===== config.mk =====
export PLATFORM = asap7
export DESIGN_NAME = request_queue_unit_flat
export DESIGN_NICKNAME = d
export VERILOG_FILES = /design/src/rtl/cpu_types_pkg.sv /design/src/rtl/request_queue_unit_if.sv /design/src/rtl/request_fifo.sv /design/src/rtl/request_queue_unit.sv /design/src/flat_wrapper.sv
export SDC_FILE = /design/constraint.sdc
export NUM_CORES = 1
export LEC_CHECK = 0
export BUFFER_PORTS_ARGS = -buffer_cell BUFx2_ASAP7_75t_R
export CAP_MARGIN = 15
export CORE_ASPECT_RATIO = 1.4
export CORE_UTILIZATION = 50
export CORNER = WC
export CTS_CLUSTER_DIAMETER = 10
export DETAILED_ROUTE_END_ITERATION = 10
export HOLD_SLACK_MARGIN = 15.0
export PLACE_DENSITY = 0.7
export SETUP_SLACK_MARGIN = 40.0
export SLEW_MARGIN = 20
export SYNTH_ARGS = -nofsm -noshare
export SYNTH_HDL_FRONTEND = slang
export SYNTH_HIERARCHICAL = 1
export SYNTH_MINIMUM_KEEP_SIZE = 0
export SYNTH_SLANG_ARGS = --single-unit

===== constraint.sdc =====
# times in ps, capacitances in fF
create_clock -name CLK -period 1390 [get_ports CLK]
set_input_delay 139 -clock CLK [delete_from_list [all_inputs] [get_ports CLK]]
set_output_delay 139 -clock CLK [all_outputs]
set_load 5 [all_outputs]

===== src/rtl/cpu_types_pkg.sv =====
// Shared CPU-side types and constants.
//   req_entry_t    : one queued data request (write flag, address, store data)
//                    at the default 32-bit address/data widths.
//   IREN_ALWAYS    : iREN held high whenever out of reset.
//   IREN_EXCLUSIVE : iREN low while any data request is queued.
//   wd_width()     : counter width able to hold a watchdog limit.
package cpu_types_pkg;

  localparam int REQ_AW = 32;
  localparam int REQ_DW = 32;

  typedef struct packed {
    logic              wr;
    logic [REQ_AW-1:0] addr;
    logic [REQ_DW-1:0] data;
  } req_entry_t;

  localparam int IREN_ALWAYS    = 0;
  localparam int IREN_EXCLUSIVE = 1;

  // A limit of 0 or 1 still needs a 1-bit counter.
  function automatic int wd_width(input int limit);
    return (limit < 2) ? 1 : $clog2(limit + 1);
  endfunction

endpackage


===== src/rtl/request_queue_unit_if.sv =====
// Memory-controller side of the request queue.
//   dREN/dWEN          : head request is a read / write
//   dmemaddr/dmemstore : head request address / store data
//   iREN               : instruction read enable
//   dhit               : controller completed the head data request
// master = request queue, slave = memory controller.
interface request_queue_unit_if #(
  parameter int AW = 32,
  parameter int DW = 32
);
  logic          dREN;
  logic          dWEN;
  logic [AW-1:0] dmemaddr;
  logic [DW-1:0] dmemstore;
  logic          iREN;
  logic          dhit;

  modport master (output dREN, dWEN, dmemaddr, dmemstore, iREN, input dhit);
  modport slave  (input dREN, dWEN, dmemaddr, dmemstore, iREN, output dhit);
endinterface


===== src/rtl/request_fifo.sv =====
// Circular request buffer with count-based full/empty.
//   push/wdata : append an entry (ignored when full or during flush_tail)
//   pop        : retire the head (ignored when empty)
//   flush_tail : drop every entry behind the head; with pop, drop everything
//   head       : entry at the read pointer
//   full/empty/count : occupancy
module request_fifo #(
  parameter int DEPTH = 4,
  parameter int W     = 65,
  localparam int PW   = $clog2(DEPTH),
  localparam int CW   = PW + 1
) (
  input  logic          CLK,
  input  logic          nRST,
  input  logic          push,
  input  logic          pop,
  input  logic          flush_tail,
  input  logic [W-1:0]  wdata,
  output logic [W-1:0]  head,
  output logic          full,
  output logic          empty,
  output logic [CW-1:0] count
);

  logic [W-1:0]  mem [DEPTH];
  logic [PW-1:0] wr_ptr;
  logic [PW-1:0] rd_ptr;
  logic          do_push;
  logic          do_pop;

  assign full    = (count == CW'(DEPTH));
  assign empty   = (count == '0);
  assign do_push = push & ~full & ~flush_tail;
  assign do_pop  = pop & ~empty;
  assign head    = mem[rd_ptr];

  // Pointers wrap naturally because DEPTH is a power of two.
  always_ff @(posedge CLK or negedge nRST) begin
    if (!nRST) begin
      wr_ptr <= '0;
      rd_ptr <= '0;
      count  <= '0;
    end else if (flush_tail) begin
      if (do_pop) begin
        rd_ptr <= rd_ptr + PW'(1);
        wr_ptr <= rd_ptr + PW'(1);
        count  <= '0;
      end else if (!empty) begin
        // Keep only the head: it may already be in the memory controller.
        wr_ptr <= rd_ptr + PW'(1);
        count  <= CW'(1);
      end
    end else begin
      if (do_push) wr_ptr <= wr_ptr + PW'(1);
      if (do_pop)  rd_ptr <= rd_ptr + PW'(1);
      count <= count + CW'(do_push) - CW'(do_pop);
    end
  end

  always_ff @(posedge CLK) begin
    if (do_push) mem[wr_ptr] <= wdata;
  end

endmodule


===== src/rtl/request_queue_unit.sv =====
// Buffers pipeline data requests and issues them one at a time to memory.
//   CLK, nRST          : clock, asynchronous active-low reset
//   ihit               : fetch completed; qualifies memread/memwr
//   memread/memwr      : load / store request (both set = store)
//   daddr/dstore       : request address / store data
//   flush              : drop queued requests that are not yet issued
//   full/empty/count   : queue occupancy, full stalls the pipeline
//   timeout_err        : sticky watchdog error
//   mem                : memory-controller side (dREN/dWEN/dmemaddr/dmemstore/iREN, dhit)
module request_queue_unit
  import cpu_types_pkg::*;
#(
  parameter int AW             = 32,
  parameter int DW             = 32,
  parameter int DEPTH          = 4,
  parameter int IREN_MODE      = IREN_ALWAYS,
  parameter int TIMEOUT_CYCLES = 1024
) (
  input  logic                   CLK,
  input  logic                   nRST,
  input  logic                   ihit,
  input  logic                   memread,
  input  logic                   memwr,
  input  logic [AW-1:0]          daddr,
  input  logic [DW-1:0]          dstore,
  input  logic                   flush,
  output logic                   full,
  output logic                   empty,
  output logic [$clog2(DEPTH):0] count,
  output logic                   timeout_err,
  request_queue_unit_if.master   mem
);

  localparam int CW   = $clog2(DEPTH) + 1;
  localparam int EW   = 1 + AW + DW;
  localparam int WD_W = wd_width(TIMEOUT_CYCLES);
  localparam logic [WD_W-1:0] WD_LIM = WD_W'(TIMEOUT_CYCLES);

  // Same layout as req_entry_t, sized by this instance's widths.
  typedef struct packed {
    logic          wr;
    logic [AW-1:0] addr;
    logic [DW-1:0] data;
  } entry_t;

  entry_t          wentry;
  entry_t          head;
  entry_t          next_src;
  logic [EW-1:0]   head_vec;
  logic            q_full;
  logic            q_empty;
  logic [CW-1:0]   q_count;
  logic            push;
  logic            pop;
  logic [CW-1:0]   count_next;
  logic            out_vld_next;
  logic [WD_W-1:0] wd;
  logic [WD_W-1:0] wd_next;

  logic            dren_r;
  logic            dwen_r;
  logic [AW-1:0]   addr_r;
  logic [DW-1:0]   data_r;
  logic            iren_r;

  function automatic logic [WD_W-1:0] sat_inc(input logic [WD_W-1:0] v,
                                              input logic [WD_W-1:0] lim);
    return (v >= lim) ? v : v + 1'b1;
  endfunction

  // A store wins when both request flags are set.
  assign wentry = '{wr: memwr, addr: daddr, data: dstore};
  assign push   = ihit & (memread | memwr) & ~q_full & ~flush;
  assign pop    = mem.dhit & ~q_empty;

  request_fifo #(.DEPTH(DEPTH), .W(EW)) u_fifo (
    .CLK        (CLK),
    .nRST       (nRST),
    .push       (push),
    .pop        (pop),
    .flush_tail (flush),
    .wdata      (wentry),
    .head       (head_vec),
    .full       (q_full),
    .empty      (q_empty),
    .count      (q_count)
  );

  assign head = entry_t'(head_vec);

  always_comb begin
    count_next = q_count + CW'(push) - CW'(pop);
    if (flush) count_next = (pop || q_empty) ? '0 : CW'(1);
  end

  // A push into an empty queue is issued straight from the input entry so it
  // shows up the cycle after acceptance. After a pop the outputs go idle for
  // one cycle so the retired op is never seen twice.
  assign next_src     = q_empty ? wentry : head;
  assign out_vld_next = ~pop & (count_next != '0);

  always_comb begin
    wd_next = sat_inc(wd, WD_LIM);
    if (q_empty || mem.dhit) wd_next = '0;
  end

  always_ff @(posedge CLK or negedge nRST) begin
    if (!nRST) begin
      dren_r      <= 1'b0;
      dwen_r      <= 1'b0;
      addr_r      <= '0;
      data_r      <= '0;
      iren_r      <= 1'b0;
      wd          <= '0;
      timeout_err <= 1'b0;
    end else begin
      dren_r <= out_vld_next & ~next_src.wr;
      dwen_r <= out_vld_next & next_src.wr;
      addr_r <= out_vld_next ? next_src.addr : '0;
      data_r <= (out_vld_next && next_src.wr) ? next_src.data : '0;
      iren_r <= (IREN_MODE == IREN_EXCLUSIVE) ? (count_next == '0) : 1'b1;
      wd     <= wd_next;
      if ((TIMEOUT_CYCLES != 0) && (wd_next >= WD_LIM)) timeout_err <= 1'b1;
    end
  end

  assign full          = q_full;
  assign empty         = q_empty;
  assign count         = q_count;
  assign mem.dREN      = dren_r;
  assign mem.dWEN      = dwen_r;
  assign mem.dmemaddr  = addr_r;
  assign mem.dmemstore = data_r;
  assign mem.iREN      = iren_r;

endmodule


===== src/flat_wrapper.sv =====
// flat-port wrapper written by rule: the top's interface ports become plain ports
module request_queue_unit_flat import cpu_types_pkg::*;
#(
  parameter int AW             = 32,
  parameter int DW             = 32,
  parameter int DEPTH          = 4,
  parameter int IREN_MODE      = IREN_ALWAYS,
  parameter int TIMEOUT_CYCLES = 1024
)
  (CLK, nRST, ihit, memread, memwr, daddr, dstore, flush, full, empty, count, timeout_err, mem_dREN, mem_dWEN, mem_dmemaddr, mem_dmemstore, mem_iREN, mem_dhit);
  request_queue_unit_if #(.AW(AW), .DW(DW)) mem_i ();
  input  logic CLK;
  input  logic nRST;
  input  logic ihit;
  input  logic memread;
  input  logic memwr;
  input  logic [AW-1:0] daddr;
  input  logic [DW-1:0] dstore;
  input  logic flush;
  output logic full;
  output logic empty;
  output logic [$clog2(DEPTH):0] count;
  output logic timeout_err;
  output wire logic [$bits(mem_i.dREN)-1:0] mem_dREN;
  output wire logic [$bits(mem_i.dWEN)-1:0] mem_dWEN;
  output wire logic [$bits(mem_i.dmemaddr)-1:0] mem_dmemaddr;
  output wire logic [$bits(mem_i.dmemstore)-1:0] mem_dmemstore;
  output wire logic [$bits(mem_i.iREN)-1:0] mem_iREN;
  input wire logic [$bits(mem_i.dhit)-1:0] mem_dhit;
  assign mem_dREN = mem_i.dREN;
  assign mem_dWEN = mem_i.dWEN;
  assign mem_dmemaddr = mem_i.dmemaddr;
  assign mem_dmemstore = mem_i.dmemstore;
  assign mem_iREN = mem_i.iREN;
  assign mem_i.dhit = mem_dhit;
  request_queue_unit #(.AW(AW), .DW(DW), .DEPTH(DEPTH), .IREN_MODE(IREN_MODE), .TIMEOUT_CYCLES(TIMEOUT_CYCLES)) u_core (.CLK(CLK), .nRST(nRST), .ihit(ihit), .memread(memread), .memwr(memwr), .daddr(daddr), .dstore(dstore), .flush(flush), .full(full), .empty(empty), .count(count), .timeout_err(timeout_err), .mem(mem_i));
endmodule

===== asap7_excerpts/config.mk =====
# Excerpt of asap7/config.mk
# The design's config.mk overrides what is set with ?=.
export DONT_USE_CELLS          = *x1p*_ASAP7* *xp*_ASAP7*
export DONT_USE_CELLS          += SDF* ICG*
export MIN_ROUTING_LAYER       ?= M2
export MIN_CLK_ROUTING_LAYER   ?= M4
export MAX_ROUTING_LAYER       ?= M7

===== asap7_excerpts/tech.lef =====
# Excerpt of asap7/lef/asap7_tech_1x_201209.lef
LAYER M1
  TYPE ROUTING ;
  DIRECTION VERTICAL ;
  PITCH 0.036 ;
  WIDTH 0.018 ;
END M1
LAYER M2
  TYPE ROUTING ;
  DIRECTION HORIZONTAL ;
  WIDTH 0.018 ;
  PITCH 0.045 0.036 ;
END M2
LAYER M3
  TYPE ROUTING ;
  DIRECTION VERTICAL ;
  PITCH 0.036 ;
  WIDTH 0.018 ;
END M3
LAYER M4
  TYPE ROUTING ;
  DIRECTION HORIZONTAL ;
  PITCH 0.048 ;
  WIDTH 0.024 ;
END M4
LAYER M5
  TYPE ROUTING ;
  DIRECTION VERTICAL ;
  PITCH 0.048 ;
  WIDTH 0.024 ;
END M5
LAYER M6
  TYPE ROUTING ;
  DIRECTION HORIZONTAL ;
  PITCH 0.064 ;
  WIDTH 0.032 ;
END M6
LAYER M7
  TYPE ROUTING ;
  DIRECTION VERTICAL ;
  PITCH 0.064 ;
  WIDTH 0.032 ;
  TYPE ROUTING ;
  DIRECTION VERTICAL ;
END M7
# Excerpt of asap7/lef/asap7sc7p5t_28_R_1x_220121a.lef
SITE asap7sc7p5t
  CLASS CORE ;
  SIZE 0.054 BY 0.270 ;
END asap7sc7p5t

===== asap7_excerpts/setRC.tcl =====
# Excerpt of asap7/setRC.tcl
# Resistance in kohm and capacitance in fF, per um of wire. Final timing uses extracted values instead.
set_layer_rc -layer M2 -resistance 4.62311E-02 -capacitance 1.84542E-01
set_layer_rc -layer M3 -resistance 3.63251E-02 -capacitance 1.53955E-01
set_layer_rc -layer M4 -resistance 2.03083E-02 -capacitance 1.89434E-01
set_layer_rc -layer M5 -resistance 1.93005E-02 -capacitance 1.71593E-01
set_layer_rc -layer M6 -resistance 1.18619E-02 -capacitance 1.76146E-01
set_layer_rc -layer M7 -resistance 1.25311E-02 -capacitance 1.47030E-01
set_wire_rc -signal -resistance 3.23151E-02 -capacitance 1.73323E-01
set_wire_rc -clock -resistance 5.13971E-02 -capacitance 1.44549E-01

===== asap7_excerpts/cells.lib =====
/* Excerpt of the cell library that the flow read, with its values unchanged. Cells: for some kinds
   of gate, the type with the most instances after synthesis of the first run. Some cells of the
   worst setup path after synthesis of the first run are included. Delay tables are given for some
   arcs of that path. Where several tables fit an arc's edges, the slowest sets its delay; tables
   that set no delay on this path are left out. Units and nominal conditions, the same in each file,
   are given once. Everything else is left out. */
/* asap7/lib/NLDM/asap7sc7p5t_AO_RVT_SS_nldm_211120.lib.gz */
library (asap7sc7p5t_AO_RVT_SS_nldm_211120) {
  delay_model : table_lookup;
  capacitive_load_unit (1,ff);
  leakage_power_unit : "1pW";
  time_unit : "1ps";
  voltage_unit : "1V";
  input_threshold_pct_fall : 50;
  input_threshold_pct_rise : 50;
  nom_temperature : 100;
  nom_voltage : 0.63;
  output_threshold_pct_fall : 50;
  output_threshold_pct_rise : 50;
  slew_lower_threshold_pct_fall : 10;
  slew_lower_threshold_pct_rise : 10;
  slew_upper_threshold_pct_fall : 90;
  slew_upper_threshold_pct_rise : 90;
  operating_conditions (PVT_0P63V_100C) {
    process : 1;
    temperature : 100;
    voltage : 0.63;
  }
  cell (AO21x1_ASAP7_75t_R) {
    area : 0.08748;
    leakage_power () {
      value : 1595.57;
    }
    pin (Y) {
      direction : output;
      function : "(A1 * A2) + (B)";
    }
    pin (A1) {
      direction : input;
      capacitance : 0.514506;
    }
    pin (A2) {
      direction : input;
      capacitance : 0.528252;
    }
    pin (B) {
      direction : input;
      capacitance : 0.529141;
    }
  }
}
/* asap7/lib/NLDM/asap7sc7p5t_INVBUF_RVT_SS_nldm_220122.lib.gz */
library (asap7sc7p5t_INVBUF_RVT_SS_nldm_211120) {
  cell (INVx1_ASAP7_75t_R) {
    area : 0.04374;
    leakage_power () {
      value : 707.158;
    }
    pin (Y) {
      direction : output;
      function : "!A";
    }
    pin (A) {
      direction : input;
      capacitance : 0.578766;
    }
  }
}
/* asap7/lib/NLDM/asap7sc7p5t_OA_RVT_SS_nldm_211120.lib.gz */
library (asap7sc7p5t_OA_RVT_SS_nldm_211120) {
  lu_table_template (delay_template_7x7_x1) {
    variable_1 : input_net_transition;
    variable_2 : total_output_net_capacitance;
  }
  cell (OA211x2_ASAP7_75t_R) {
    area : 0.11664;
    pin (Y) {
      direction : output;
      function : "(A1 * B * C) + (A2 * B * C)";
      timing () {
        related_pin : "B";
        timing_sense : positive_unate;
        timing_type : combinational;
        when : "(A1 * A2 * C)";
        cell_fall (delay_template_7x7_x1) {
          index_1 ("5, 10, 20, 40, 80, 160, 320");
          index_2 ("1.44, 2.88, 5.76, 11.52, 23.04, 46.08, 92.16");
          values ( \
            "52.6754, 58.8834, 68.6641, 84.8274, 114.046, 170.411, 282.341", \
            "54.3689, 60.5942, 70.3764, 86.6268, 115.854, 172.225, 284.156", \
            "57.5715, 63.7942, 73.5612, 89.8033, 119.07, 175.448, 287.356", \
            "64.5959, 70.8144, 80.6286, 96.8584, 126.142, 182.533, 294.458", \
            "79.7972, 85.8514, 95.6142, 111.83, 141.093, 197.478, 309.389", \
            "105.545, 112.206, 122.343, 138.857, 168.102, 224.511, 336.308", \
            "141.372, 148.87, 160.256, 177.742, 207.79, 264.297, 376.009" \
          );
        }
      }
    }
    pin (A1) {
      direction : input;
      capacitance : 0.452518;
    }
    pin (A2) {
      direction : input;
      capacitance : 0.481403;
    }
    pin (B) {
      direction : input;
      capacitance : 0.364942;
    }
    pin (C) {
      direction : input;
      capacitance : 0.375156;
    }
  }
}
/* asap7/lib/NLDM/asap7sc7p5t_SEQ_RVT_SS_nldm_220123.lib */
library (asap7sc7p5t_SEQ_RVT_SS_nldm_220123) {
  cell (DFFHQNx1_ASAP7_75t_R) {
    area : 0.2916;
    leakage_power () {
      value : 3148.24;
    }
    pin (QN) {
      direction : output;
      function : "IQN";
    }
    pin (CLK) {
      direction : input;
      capacitance : 0.446638;
    }
    pin (D) {
      direction : input;
      capacitance : 0.524726;
    }
    ff (IQN,IQNN) {
      clocked_on : "CLK";
      next_state : "!D";
    }
  }
}
/* asap7/lib/NLDM/asap7sc7p5t_SIMPLE_RVT_SS_nldm_211120.lib.gz */
library (asap7sc7p5t_SIMPLE_RVT_SS_nldm_211120) {
  lu_table_template (delay_template_7x7_x1) {
    variable_1 : input_net_transition;
    variable_2 : total_output_net_capacitance;
  }
  cell (FAx1_ASAP7_75t_R) {
    area : 0.20412;
    pin (CON) {
      direction : output;
      function : "(!A * !B) + (!A * !CI) + (!B * !CI)";
      timing () {
        related_pin : "CI";
        timing_sense : negative_unate;
        timing_type : combinational;
        when : "(!A * B)";
        cell_rise (delay_template_7x7_x1) {
          index_1 ("5, 10, 20, 40, 80, 160, 320");
          index_2 ("0.72, 1.44, 2.88, 5.76, 11.52, 23.04, 46.08");
          values ( \
            "27.9516, 37.3704, 55.892, 92.704, 166.124, 312.832, 606.115", \
            "29.31, 38.8267, 57.3897, 94.336, 167.778, 314.371, 607.774", \
            "32.0129, 41.5366, 60.1928, 97.097, 170.549, 317.345, 610.632", \
            "38.159, 47.5405, 66.3862, 103.154, 176.615, 323.43, 616.578", \
            "48.9991, 60.1423, 78.7871, 115.905, 189.378, 335.944, 628.896", \
            "62.8874, 77.562, 102.234, 142.413, 215.432, 362.049, 653.64", \
            "81.2644, 100.136, 133.055, 185.991, 268.186, 413.807, 706.208" \
          );
        }
      }
    }
    pin (SN) {
      direction : output;
      function : "(A * B * !CI) + (A * !B * CI) + (!A * B * CI) + (!A * !B * !CI)";
    }
    pin (A) {
      direction : input;
      capacitance : 1.68142;
    }
    pin (B) {
      direction : input;
      capacitance : 1.83977;
    }
    pin (CI) {
      direction : input;
      capacitance : 1.3961;
    }
  }
  cell (NOR3x1_ASAP7_75t_R) {
    area : 0.16038;
    pin (Y) {
      direction : output;
      function : "(!A * !B * !C)";
      timing () {
        related_pin : "C";
        timing_sense : negative_unate;
        timing_type : combinational;
        cell_rise (delay_template_7x7_x1) {
          index_1 ("5, 10, 20, 40, 80, 160, 320");
          index_2 ("0.72, 1.44, 2.88, 5.76, 11.52, 23.04, 46.08");
          values ( \
            "17.6935, 22.3491, 31.6033, 50.0337, 86.8369, 160.413, 307.543", \
            "19.291, 23.9833, 33.2645, 51.721, 88.5205, 162.103, 309.235", \
            "21.8803, 26.598, 35.8702, 54.3567, 91.1768, 164.773, 311.922", \
            "25.4765, 30.6285, 40.1419, 58.655, 95.5173, 169.114, 316.261", \
            "29.5072, 35.5174, 46.3672, 66.1259, 103.062, 176.718, 323.691", \
            "32.914, 40.4881, 53.5476, 76.5994, 116.661, 190.343, 337.635", \
            "32.8221, 43.1688, 60.5393, 88.7532, 135.946, 217.884, 365.64" \
          );
        }
      }
    }
    pin (A) {
      direction : input;
      capacitance : 1.23665;
    }
    pin (B) {
      direction : input;
      capacitance : 1.19875;
    }
    pin (C) {
      direction : input;
      capacitance : 1.15363;
    }
  }
}

* Cells and area after synthesis of the first run, for the excerpt's cell types
Instances and area:
- AO21x1 | count 447, total area 39.104 um^2
- DFFHQNx1 | count 260, total area 75.816 um^2
- INVx1 | count 215, total area 9.404 um^2
- OA211x2 | count 67, total area 7.815 um^2
- FAx1 | count 1, total area 0.204 um^2
- NOR3x1 | count 1, total area 0.160 um^2
- types not in the excerpt (33) | count 870, total area 110.837 um^2
- total | count 1861, total area 243.340 um^2

* Slew, load and delay along the worst setup path after synthesis of the first run
Ideal clock, no wire load.
Start of the path: path type register to register, launch clock arrival 0.0 ps
Arcs:
- DFFASRHQNx1 | timing arc CLK -> QN, transitions rise -> rise, input slew 0.0 ps, fanout 5, output load 3.84 fF, cell delay 102.6 ps, arrival at the output 102.6 ps
- NAND2x1 | timing arc A -> Y, transitions rise -> fall, input slew 75.1 ps, fanout 4, output load 2.79 fF, cell delay 36.2 ps, arrival at the output 138.8 ps
- NOR2x1 | timing arc B -> Y, transitions fall -> rise, input slew 43.4 ps, fanout 2, output load 5.91 fF, cell delay 57.4 ps, arrival at the output 196.2 ps
- NOR2x1 | timing arc A -> Y, transitions rise -> fall, input slew 95.5 ps, fanout 2, output load 2.01 fF, cell delay 46.2 ps, arrival at the output 242.3 ps
- NAND3x1 | timing arc C -> Y, transitions fall -> rise, input slew 46.6 ps, fanout 3, output load 1.54 fF, cell delay 41.0 ps, arrival at the output 283.4 ps
- INVx1 | timing arc A -> Y, transitions rise -> fall, input slew 46.5 ps, fanout 3, output load 2.03 fF, cell delay 28.6 ps, arrival at the output 311.9 ps
- OA211x2 | timing arc B -> Y, transitions fall -> fall, input slew 30.8 ps, fanout 1, output load 1.12 fF, cell delay 60.0 ps, arrival at the output 371.9 ps
- BUFx6f | timing arc A -> Y, transitions fall -> fall, input slew 22.9 ps, fanout 6, output load 4.58 fF, cell delay 31.8 ps, arrival at the output 403.7 ps
- BUFx12f | timing arc A -> Y, transitions fall -> fall, input slew 15.2 ps, fanout 10, output load 9.05 fF, cell delay 29.3 ps, arrival at the output 433.1 ps
- BUFx12f | timing arc A -> Y, transitions fall -> fall, input slew 15.7 ps, fanout 10, output load 9.24 fF, cell delay 29.6 ps, arrival at the output 462.7 ps
- NOR3x1 | timing arc C -> Y, transitions fall -> rise, input slew 15.9 ps, fanout 2, output load 2.87 fF, cell delay 34.7 ps, arrival at the output 497.4 ps
- OAI21x1 | timing arc A1 -> Y, transitions rise -> fall, input slew 58.2 ps, fanout 1, output load 1.40 fF, cell delay 24.7 ps, arrival at the output 522.1 ps
- FAx1 | timing arc CI -> CON, transitions fall -> rise, input slew 43.5 ps, fanout 1, output load 0.86 fF, cell delay 41.0 ps, arrival at the output 563.0 ps
- XNOR2x2 | timing arc B -> Y, transitions rise -> fall, input slew 71.0 ps, fanout 1, output load 0.77 fF, cell delay 64.8 ps, arrival at the output 627.8 ps
- XNOR2x2 | timing arc B -> Y, transitions fall -> rise, input slew 16.7 ps, fanout 1, output load 0.49 fF, cell delay 42.3 ps, arrival at the output 670.2 ps
- AND2x2 | timing arc B -> Y, transitions rise -> rise, input slew 16.3 ps, fanout 1, output load 0.53 fF, cell delay 28.1 ps, arrival at the output 698.2 ps
At the end point: arrival 698.2 ps, data required time 1356.2 ps, setup slack 658.0 ps

==> impl_metrics.py, run 1 <==
metrics = {
    "run_status": {
        "run_status": "completed",
    },
    "logic_synthesis": {
        "post_synth_fa_ha_maj_area_fraction_pct": 0.0839,
        "synthSimpleGateAreaFrac_pct": 14.5,
        "synth_xor_area_share_pct": 0.533,
        "ys_seq_area_share_pct": 44.6,
        "synth_top_flop_cell": "DFFHQNx1",
        "synthDistinctLibCells": 39,
        "combinational_family_with_the_most_area_after_synthesis": "compound AO/OA/AOI/OAI gates",
        "ys_seq_elements": 346,
        "cells_after_synthesis": 1861,
        "synth_area_per_cell_um2": 0.131,
        "synth-warning-count": 34,
        "mappedNetlistArea_um2": 243,
        "asyncSetResetFlopFracSynth_pct": 24.9,
        "synth_compound_area_share_pct": 30.2,
    },
    "die": {
        "core.rowCount": 96,
        "design.portCount": 144,
        "coreArea_um2": 481,
        "die_w_um": 20.6,
        "initial_core_util_pct": 50.5,
        "dieHeight_um": 28.1,
        "total_die_area_um2": 580,
    },
    "sta": {
        "final-max-slew-violation-count": 0,
        "finalWorstPathRequiredPeriod_ps": 928,
        "hold_violations": 0,
        "grt_setup_unrepaired": "no",
        "least_margin_pin_slew_ps": 249,
        "setup_skew_after_layout_ps": 11.8,
        "min_period_over_period_pct": 66.8,
        "timing.fmax_mhz": 1080,
        "timing.max_slew.rel_slack_pct": 22.1,
        "fin_tns_setup_ps": 0,
        "timing.final.setup_violations": 0,
    },
    "worst_setup_path": {
        "list_of_cells_traversed_by_the_critical_path": "NAND2x1 -> NOR2x1 -> NOR2x1 -> NAND3x1 -> INVx1 -> OA211x2 -> BUFx5 -> BUFx16f -> BUFx16f -> NOR3x1 -> OAI21x1 -> FAx1 -> XNOR2x2 -> XNOR2x2 -> AND2x2",
        "worst_path_max_delay_cell": "OA211x2",
        "critPathMaxFanout": 29,
        "critPathArrivalTime_ps": 1025,
        "worst_ep_required_time_ps": 1487,
        "category_of_the_critical_setup_timing_path": "reg2reg",
        "worst_path_dominant_cell_family": "buffers and inverters",
        "critical_path_buf_inv_count": 4,
        "critical_path.startpoint_type": "flip-flop",
        "crit_path_end_kind": "flip-flop",
        "slowest_cell_delay_on_critical_path_ps": 120,
    },
    "clock_network": {
        "cts_resized": 0,
        "clock_sinks": 346,
        "cts_made_buffers": 19,
        "cts_hold_repair.buffers": 0,
        "cts_tree": "done",
        "ctsLongestPathBuffers": 3,
        "cts.reportedPaths.clkPinSlew_ps": 25,
        "insertion_delay_ps": 126,
        "clock_tree.htree_level_count": 1,
        "clk_root_buffer_cell": "BUFx8",
        "postCtsSetupBuffers": 0,
    },
    "detailed_routing": {
        "detailedRoute.firstIterationViolations": 341,
        "vias": 16600,
        "wl_per_instance_um": 2.38,
        "remaining_drc_errors": 0,
        "wl_m2_um": 1950,
        "m3_wirelength_um": 2700,
        "m4WireLength_um": 401,
        "antenna_left": 0,
        "final_routed_wirelength_um": 5210,
        "maxUsedRoutingLayer": "M5",
        "post_drt_via_cell_ratio": 7.57,
        "drt-pass1-iter-count": 4,
    },
    "cells_and_area": {
        "finish.net_count": 2058,
        "areaGrowthSynthToFinish_pct": 7.69,
        "diodes_inserted": 0,
        "final_cell_mix": "AO21x1, DFFHQNx1, INVx1, AOI21x1, BUFx2",
        "utilization_pct": 54.4,
        "mostFrequentLayoutCell": "AO21x1",
        "layout-drive-gt1-share_pct": 21.9,
    },
    "run": {
        "maxcap_violations": 0,
    },
    "global_route": {
        "globalRoute.totalOverflow": 0,
        "gr-usage-all-layers_pct": 10.6,
        "grt_start_max_net_pins": 93,
        "grt_first_pass_wirelength_um": 8100,
        "first_global_vias": 15500,
    },
    "place": {
        "port_buffers": 143,
        "gp_congestion": 0.539,
        "hpwl_um": 3110,
    },
    "power": {
        "cellPowerDensity_nw_per_um2": 4710,
        "vdd_ir_drop_max_uv": 1750,
        "leakage_nw": 2790,
    },
    "worst_hold_path": {
        "min-delay-path-class": "in2reg",
    },
}
-- cell usage after synthesis, types with 4 or more instances --
library cell	n	area (um^2)
OR3x1	5	0.437
OAI21x1	6	0.700
NAND2x1	67	5.86
OA211x2	67	7.81
AOI21x1	196	22.9
AND2x2	112	9.80
XNOR2x2	4	0.642
BUFx12f	8	2.10
AO21x2	14	1.43
BUFx3	39	3.41
INVx1	215	9.40
OR2x2	4	0.350
BUFx4f	5	0.583
AND4x1	97	9.90
AO21x1	447	39.1
BUFx2	105	7.65
DFFASRHQNx1	86	32.6
OA21x2	6	0.612
NOR2x1	73	6.39
BUFx6f	9	1.31
AND3x1	8	0.700
DFFHQNx1	260	75.8
-- final timing paths --
| kind | startpoint | end | slack [ps] | depth (start not counted) |
|---|---|---|---|---|
| worst max-delay path | u_core/u_fifo/count[1] | u_core/u_fifo/count[2] | 462 | 15 |
| max in group asynchronous | nRST | u_core/mem.dmemstore[14] | 1157 | 2 |
| worst max register to register | u_core/u_fifo/count[1] | u_core/u_fifo/count[2] | 462 | 15 |
| worst min register to register | u_core/u_fifo/mem[0][12] | u_core/u_fifo/mem[0][12] | 97 | 2 |
| worst min-delay path | dstore[27] | u_core/u_fifo/mem[3][27] | 53 | 2 |
| min in group asynchronous | nRST | u_core/mem.dmemstore[9] | 54 | 1 |
-- through the flow --
step / power, W / setup slack, ps / std cells / area (um^2) / hold slack [ps]
after CTS: 0.00123 / 473 / 2181 / 259 / 47.9
after detailed placement: 0.00108 / 453 / 2148 / 252 / 96.0
after global placement: 0.00107 / 458 / 2142 / 251 / 96.1
final: 0.00123 / 462 / 2190 / 262 / 52.6
after floorplan: 0.00100 / 658 / 1946 / 247 / 94.4
after global routing: 0.00128 / 432 / 2190 / 262 / 46.5
-- area by class of cell --
cell class              instances  area [um^2]
clock buffers                  28         6.74
well taps                     192         5.60
repair buffers                185         17.3
inverters                     216         9.54
fillers                      2486          219
flip-flops and latches        346          108
clock inverters                 5        0.321
tie cells                      87         3.81
multi-input cells            1131          110
-- flip-flops by register name, indices dropped and copies added, names as in the netlist --
name,flops
u_core/u_fifo/rd_ptr,2
u_core/mem.dREN,1
u_core/u_fifo/mem,260
u_core/mem.iREN,1
u_core/u_fifo/wr_ptr,2
u_core/mem.dmemaddr,32
u_core/u_fifo/count,3
u_core/timeout_err,1
u_core/mem.dWEN,1
u_core/mem.dmemstore,32
u_core/wd,11
-- cells by family after synthesis --
| family | Yosys count |
|---|---|
| adder cells (fa/ha/maj) | 1 |
| AO/OA/AOI/OAI | 742 |
| AND/OR/NAND/NOR | 380 |
| XOR/XNOR | 8 |
| flip-flops | 346 |
| buffers and inverters | 382 |
| other | 2 |
-- where the power goes --
part           leakage, nW  internal, W  switching, W
logic                 1660     0.000289      0.000313
registers              978     0.000404     0.0000695
clock network          146    0.0000787     0.0000768
total                 2790     0.000771      0.000459
-- routing by layer --
layer  global-route usage [%]  vias to the layer above
M7                          0                        -
M4                       1.92                      113
M1                          -                     6415
M6                          0                        0
M3                       23.5                      826
M5                       2.52                        0
M2                       23.6                     9220
Power figures use the tool's default switching activity.
==> run 2, diff against run 1 <==
- PLACE_DENSITY: 0.7 -> 0.73
- clock period: 1390 -> 791 ps (I/O delays scaled with it)
==> run 2 against run 1 <==
First-iteration DRC count grew 24%. Largest power group unchanged. Hold slack worse by 34 ps. Die area unchanged. Register-to-register slack got worse by 350 ps. Utilization grew 1.7 points. Sequential power grew 76%. Clock power up 94%. Power grew 79%.
==> impl_metrics.py, run 2 (synthesized netlist as in run 1, its figures left out) <==
metrics = {
    "clock_network": {
        "cts_resized": 0,
        "clock_sinks": 346,
        "cts.reportedPaths.clkPinSlew_ps": 26,
        "clk_root_buffer_cell": "BUFx8",
        "postCtsSetupBuffers": 0,
        "insertion_delay_ps": 130,
        "cts_made_buffers": 20,
        "ctsLongestPathBuffers": 3,
        "clock_tree.htree_level_count": 1,
        "cts_tree": "done",
    },
    "worst_setup_path": {
        "critPathMaxFanout": 31,
        "category_of_the_critical_setup_timing_path": "reg2reg",
        "setup.reg_to_reg.worst_slack_ps": 112,
        "critical_path_buf_inv_count": 4,
        "crit_path_end_kind": "flip-flop",
        "worst_ep_required_time_ps": 897,
        "slowest_cell_delay_on_critical_path_ps": 121,
        "worst_path_max_delay_cell": "DFFASRHQNx1",
        "crit-reg2reg-launch": "u_core/u_fifo/count[1]",
        "worst-r2r-cell-count": 11,
        "rr_endpoint": "u_core/u_fifo/mem[0][28]",
        "critical_path.startpoint_type": "flip-flop",
        "list_of_cells_traversed_by_the_critical_path": "NAND2x1 -> NOR2x1 -> NOR2x1 -> NAND3x1 -> INVx1 -> OA211x2 -> BUFx5 -> BUFx16f -> BUFx16f -> AND4x1 -> AO21x1",
        "worst_path_dominant_cell_family": "simple AND/OR/NAND/NOR gates",
        "critPathArrivalTime_ps": 785,
    },
    "detailed_routing": {
        "post_drt_via_cell_ratio": 7.53,
        "antenna_left": 0,
        "wl_per_instance_um": 2.32,
        "drt-pass1-iter-count": 4,
        "detailedRoute.firstIterationViolations": 423,
        "final_routed_wirelength_um": 5340,
        "vias": 17400,
        "remaining_drc_errors": 0,
    },
    "worst_hold_path": {
        "worst_hold_path.num_cells": 3,
        "min-delay-path-class": "in2reg",
        "worst_hold_startpoint": "dstore[18]",
        "worst_hold_path.endpoint": "u_core/u_fifo/mem[1][18]",
    },
    "power": {
        "cellPowerDensity_nw_per_um2": 8150,
        "leakage_nw": 2850,
        "vdd_ir_drop_max_uv": 3400,
    },
    "die": {
        "coreArea_um2": 481,
        "initial_core_util_pct": 50.5,
        "core.rowCount": 96,
        "die_w_um": 20.6,
        "design.portCount": 144,
        "total_die_area_um2": 580,
        "dieHeight_um": 28.1,
    },
    "cells_and_area": {
        "multi_input_area_um2": 110,
        "regArea_um2": 108,
        "diodes_inserted": 0,
        "finish.net_count": 2171,
        "stdcell_area_um2": 270,
        "areaGrowthSynthToFinish_pct": 11.1,
        "mostFrequentLayoutCell": "AO21x1",
        "layout-drive-gt1-share_pct": 26.2,
        "final_cell_mix": "AO21x1, BUFx2, DFFHQNx1, INVx1, AOI21x1",
        "largest-register": "u_core/u_fifo/mem",
        "largest_register_ffs": 260,
        "num-fill-cells": 2512,
    },
    "sta": {
        "final-max-slew-violation-count": 0,
        "setup_skew_after_layout_ps": 12.3,
        "grt_setup_unrepaired": "no",
        "finalWorstPathRequiredPeriod_ps": 679,
        "min_period_over_period_pct": 85.8,
        "fin_tns_setup_ps": 0,
        "timing.max_slew.rel_slack_pct": 14.7,
        "timing.fmax_mhz": 1470,
        "hold_violations": 0,
        "timing.final.setup_violations": 0,
        "least_margin_pin_slew_ps": 273,
    },
    "global_route": {
        "gr-usage-all-layers_pct": 10.8,
        "grt_first_pass_wirelength_um": 8270,
        "grt_start_max_net_pins": 101,
        "first_global_vias": 16000,
        "globalRoute.totalOverflow": 0,
    },
    "place": {
        "hpwl_um": 3120,
        "placed_area_um2": 251,
        "gp_congestion": 0.544,
        "port_buffers": 143,
    },
    "run": {
        "maxcap_violations": 0,
    },
    "run_status": {
        "run_status": "completed",
    },
}
==> run 2: cell types whose count changed in the layout (fill, tap and decap cells not counted), sizes merged <==
cell,before,now
CKINVDC,0,1
BUF,213,328
INV,221,220
==> run 2: per-stage QoR <==
step | utilization [%] | power (W) | hold WS, ps | setup WS [ps] | instances
finish | 56.1 | 0.00220 | 18.8 | 112 | 2305
global route | 56.1 | 0.00228 | 15.1 | 98.7 | 2305
CTS | 55.3 | 0.00219 | 15.0 | 122 | 2275
detailed placement | 52.2 | 0.00189 | 96.3 | 135 | 2147
global placement | 52.2 | 0.00187 | 96.1 | 147 | 2147
floorplan | - | 0.00176 | 50.9 | 59.0 | 1946
==> run 2: area by class of cell <==
| cell class | instances | area share, % |
|---|---|---|
| Sequential cell | 346 | 40.1 |
| Inverter | 216 | 3.53 |
| Timing Repair Buffer | 297 | 8.98 |
| Tie cell | 87 | 1.41 |
| Clock inverter | 5 | 0.243 |
| Multi-Input combinational cell | 1131 | 40.8 |
| Clock buffer | 31 | 2.85 |
| Tap cell | 192 | 2.07 |
==> run 2: timing repair <==
item                       4_1_cts  5_1_grt
setup endpoints to repair        0        0
hold endpoints to repair       306       46
hold buffers                    92       22
==> run 2: power by group <==
part           switching [W]  internal (W)  total, W
Combinational       0.000553      0.000511   0.00107
Sequential          0.000124      0.000710  0.000835
Clock               0.000143      0.000160  0.000303
Total               0.000819       0.00138   0.00220
==> run 2: how the worst max path moves through the flow <==
stage / from / end / depth (start not counted) / slack, ps
3_5_place_dp: u_core/u_fifo/count[1] / u_core/u_fifo/count[2] / 12 / 135
3_3_place_gp: u_core/u_fifo/count[1] / u_core/u_fifo/count[2] / 12 / 147
4_1_cts: u_core/u_fifo/count[1] / u_core/u_fifo/count[2] / 12 / 122
6_report: u_core/u_fifo/count[1] / u_core/u_fifo/mem[0][28] / 11 / 112
5_1_grt: u_core/u_fifo/count[1] / u_core/u_fifo/count[2] / 12 / 99
2_1_floorplan: u_core/u_fifo/count[1] / u_core/u_fifo/count[2] / 15 / 59
==> run 2: tightest hold or removal path: stages <==
cell and delay (ps):
BUFx2 23, BUFx2 34, AO21x1 33
==> run 2: routing by layer <==
metal / up-vias / track usage [%] / routed length, um / part of all wire [%]
M7: - / 0 / 0 / 0
M6: 0 / 0 / 0 / 0
M4: 119 / 1.60 / 439 / 8.2
M1: 6643 / - / - / -
M5: 2 / 2.17 / 124 / 2.3
M2: 9609 / 23.7 / 1920 / 36
M3: 984 / 24.7 / 2860 / 54
==> run 3, diff against run 2 <==
- PLACE_DENSITY: 0.73 -> default
- PLACE_DENSITY_LB_ADDON: default -> 0.1
==> run 3 against run 2 <==
Hold slack better by 4.2 ps. Clock power hardly changed. Non-clock buffer count is 22 higher. Final cell count is 0.95% higher. Power is 0.54% lower. Critical path depth is 2 lower. Register-to-register slack better by 16 ps. Die area stayed put. Flip-flop and latch count stayed put. Sequential share of layout area is 0.058 points lower. Fmax is 2.5% higher. Global-route usage is 0.26 points higher.
==> impl_metrics.py, run 3 (synthesized netlist as in run 1, its figures left out) <==
metrics = {
    "worst_setup_path": {
        "crit-reg2reg-launch": "u_core/u_fifo/count[1]",
        "crit_path_end_kind": "flip-flop",
        "critical_path.startpoint_type": "flip-flop",
        "critPathArrivalTime_ps": 764,
        "setup.reg_to_reg.worst_slack_ps": 128,
        "category_of_the_critical_setup_timing_path": "reg2reg",
        "rr_endpoint": "u_core/u_fifo/mem[0][9]",
        "worst-r2r-cell-count": 9,
        "critPathMaxFanout": 66,
        "worst_ep_required_time_ps": 892,
    },
    "sta": {
        "setup_skew_after_layout_ps": 12.1,
        "timing.fmax_mhz": 1510,
        "final-max-slew-violation-count": 0,
        "min_period_over_period_pct": 83.8,
        "finalWorstPathRequiredPeriod_ps": 663,
        "fin_hold_ws_ps": 23.0,
        "timing.final.setup_violations": 0,
        "least_margin_pin_slew_ps": 264,
        "grt_setup_unrepaired": "no",
        "fin_tns_setup_ps": 0,
        "hold_violations": 0,
        "timing.max_slew.rel_slack_pct": 17.6,
    },
    "cells_and_area": {
        "final_cell_mix": "AO21x1, BUFx2, DFFHQNx1, INVx1, AOI21x1",
        "finish.net_count": 2193,
        "largest_register_ffs": 260,
        "largest-register": "u_core/u_fifo/mem",
        "num-fill-cells": 2592,
        "diodes_inserted": 0,
        "areaGrowthSynthToFinish_pct": 11.2,
        "layout-drive-gt1-share_pct": 27.0,
        "utilization_pct": 56.2,
        "fin_cells": 2327,
        "mostFrequentLayoutCell": "AO21x1",
    },
    "clock_network": {
        "clock_tree.htree_level_count": 1,
        "postCtsSetupBuffers": 0,
        "cts_made_buffers": 20,
        "clock_sinks": 346,
        "clk_root_buffer_cell": "BUFx8",
        "insertion_delay_ps": 129,
        "ctsLongestPathBuffers": 3,
        "cts_tree": "done",
        "cts.reportedPaths.clkPinSlew_ps": 24,
    },
    "worst_hold_path": {
        "worst_hold_path.endpoint": "u_core/u_fifo/mem[1][13]",
        "worst_hold_startpoint": "dstore[13]",
        "min-delay-path-class": "in2reg",
        "worst_hold_path.num_cells": 3,
    },
    "global_route": {
        "grt_start_max_net_pins": 95,
        "grt_first_pass_wirelength_um": 8380,
        "globalRoute.totalOverflow": 0,
        "gr-usage-all-layers_pct": 11.1,
        "first_global_vias": 15600,
    },
    "place": {
        "hpwl_um": 3000,
        "dpl.cell_count": 2144,
        "port_buffers": 143,
        "gp_congestion": 0.545,
    },
    "die": {
        "design.portCount": 144,
        "die_w_um": 20.6,
        "total_die_area_um2": 580,
        "initial_core_util_pct": 50.5,
        "coreArea_um2": 481,
        "dieHeight_um": 28.1,
        "core.rowCount": 96,
    },
    "detailed_routing": {
        "post_drt_via_cell_ratio": 7.43,
        "wl_per_instance_um": 2.36,
        "antenna_left": 0,
        "final_routed_wirelength_um": 5480,
        "drt-pass1-iter-count": 4,
        "remaining_drc_errors": 0,
        "detailedRoute.firstIterationViolations": 479,
        "vias": 17300,
    },
    "power": {
        "vdd_ir_drop_max_uv": 3770,
        "cellPowerDensity_nw_per_um2": 8100,
        "post-layout-total-power_w": 0.00219,
        "leakage_nw": 2820,
    },
    "run": {
        "maxcap_violations": 0,
    },
    "run_status": {
        "run_status": "completed",
    },
}
[run 3: changes by cell type in the layout (fill, tap and decap cells not counted), moves of 2 or more]
cell and delta:
BUFx10 -2, BUFx16f -4, BUFx2 +25, BUFx3 +3
BUFx5 +2, INVx3 -3, INVx4 +2
[run 3: how the worst max path moves through the flow]
stage | start | to
global placement | u_core/u_fifo/count[1] | u_core/u_fifo/count[2]
detailed placement | u_core/u_fifo/count[1] | u_core/u_fifo/count[2]
global route | u_core/u_fifo/count[1] | u_core/u_fifo/count[2]
floorplan | u_core/u_fifo/count[1] | u_core/u_fifo/count[2]
finish | u_core/u_fifo/count[1] | u_core/u_fifo/mem[0][9]
CTS | u_core/u_fifo/count[1] | u_core/u_fifo/count[2]
[run 3: per-stage QoR]
stage	area [um^2]	setup slack, ps
floorplan	247	59.0
global placement	251	150
detailed placement	251	144
CTS	268	141
global route	271	114
finish	271	128
[run 3: final cells by class]
cell class	instances	area [um^2]	area share, %
tap	192	5.60	2.07
tie	87	3.81	1.41
multi-input combinational	1131	110	40.8
timing repair buffer	319	24.7	9.12
sequential	346	108	40.1
clock inverter	4	0.598	0.221
inverter	216	9.55	3.53
clock buffer	32	7.71	2.85
[run 3: metal layers]
metal	track usage (%)	routed length, um	share of wire, %
M2	26.2	2110	39
M6	0	0	0
M5	1.85	106	1.9
M4	1.83	469	8.6
M7	0	0	0
M3	23.8	2790	51
[run 3: report_power, final]
part           internal [W]  switching [W]  total [W]
combinational      0.000502       0.000554    0.00106
clock              0.000160       0.000143   0.000303
sequential         0.000710       0.000120   0.000831
total               0.00137       0.000817    0.00219
[run 3: what timing repair did]
item	in CTS	in global routing
endpoints found under the hold margin	299	47
resized for setup	0	0
hold buffers	120	25
[run 3: critical path, cell delays in order (launching register included)]
cell	delay (ps)
DFFASRHQNx1	119
NAND2x1	56
NOR2x1	34
NOR2x1	34
NAND3x1	27
INVx1	29
OA211x2	73
BUFx5	129
AND4x1	71
AO21x1	26
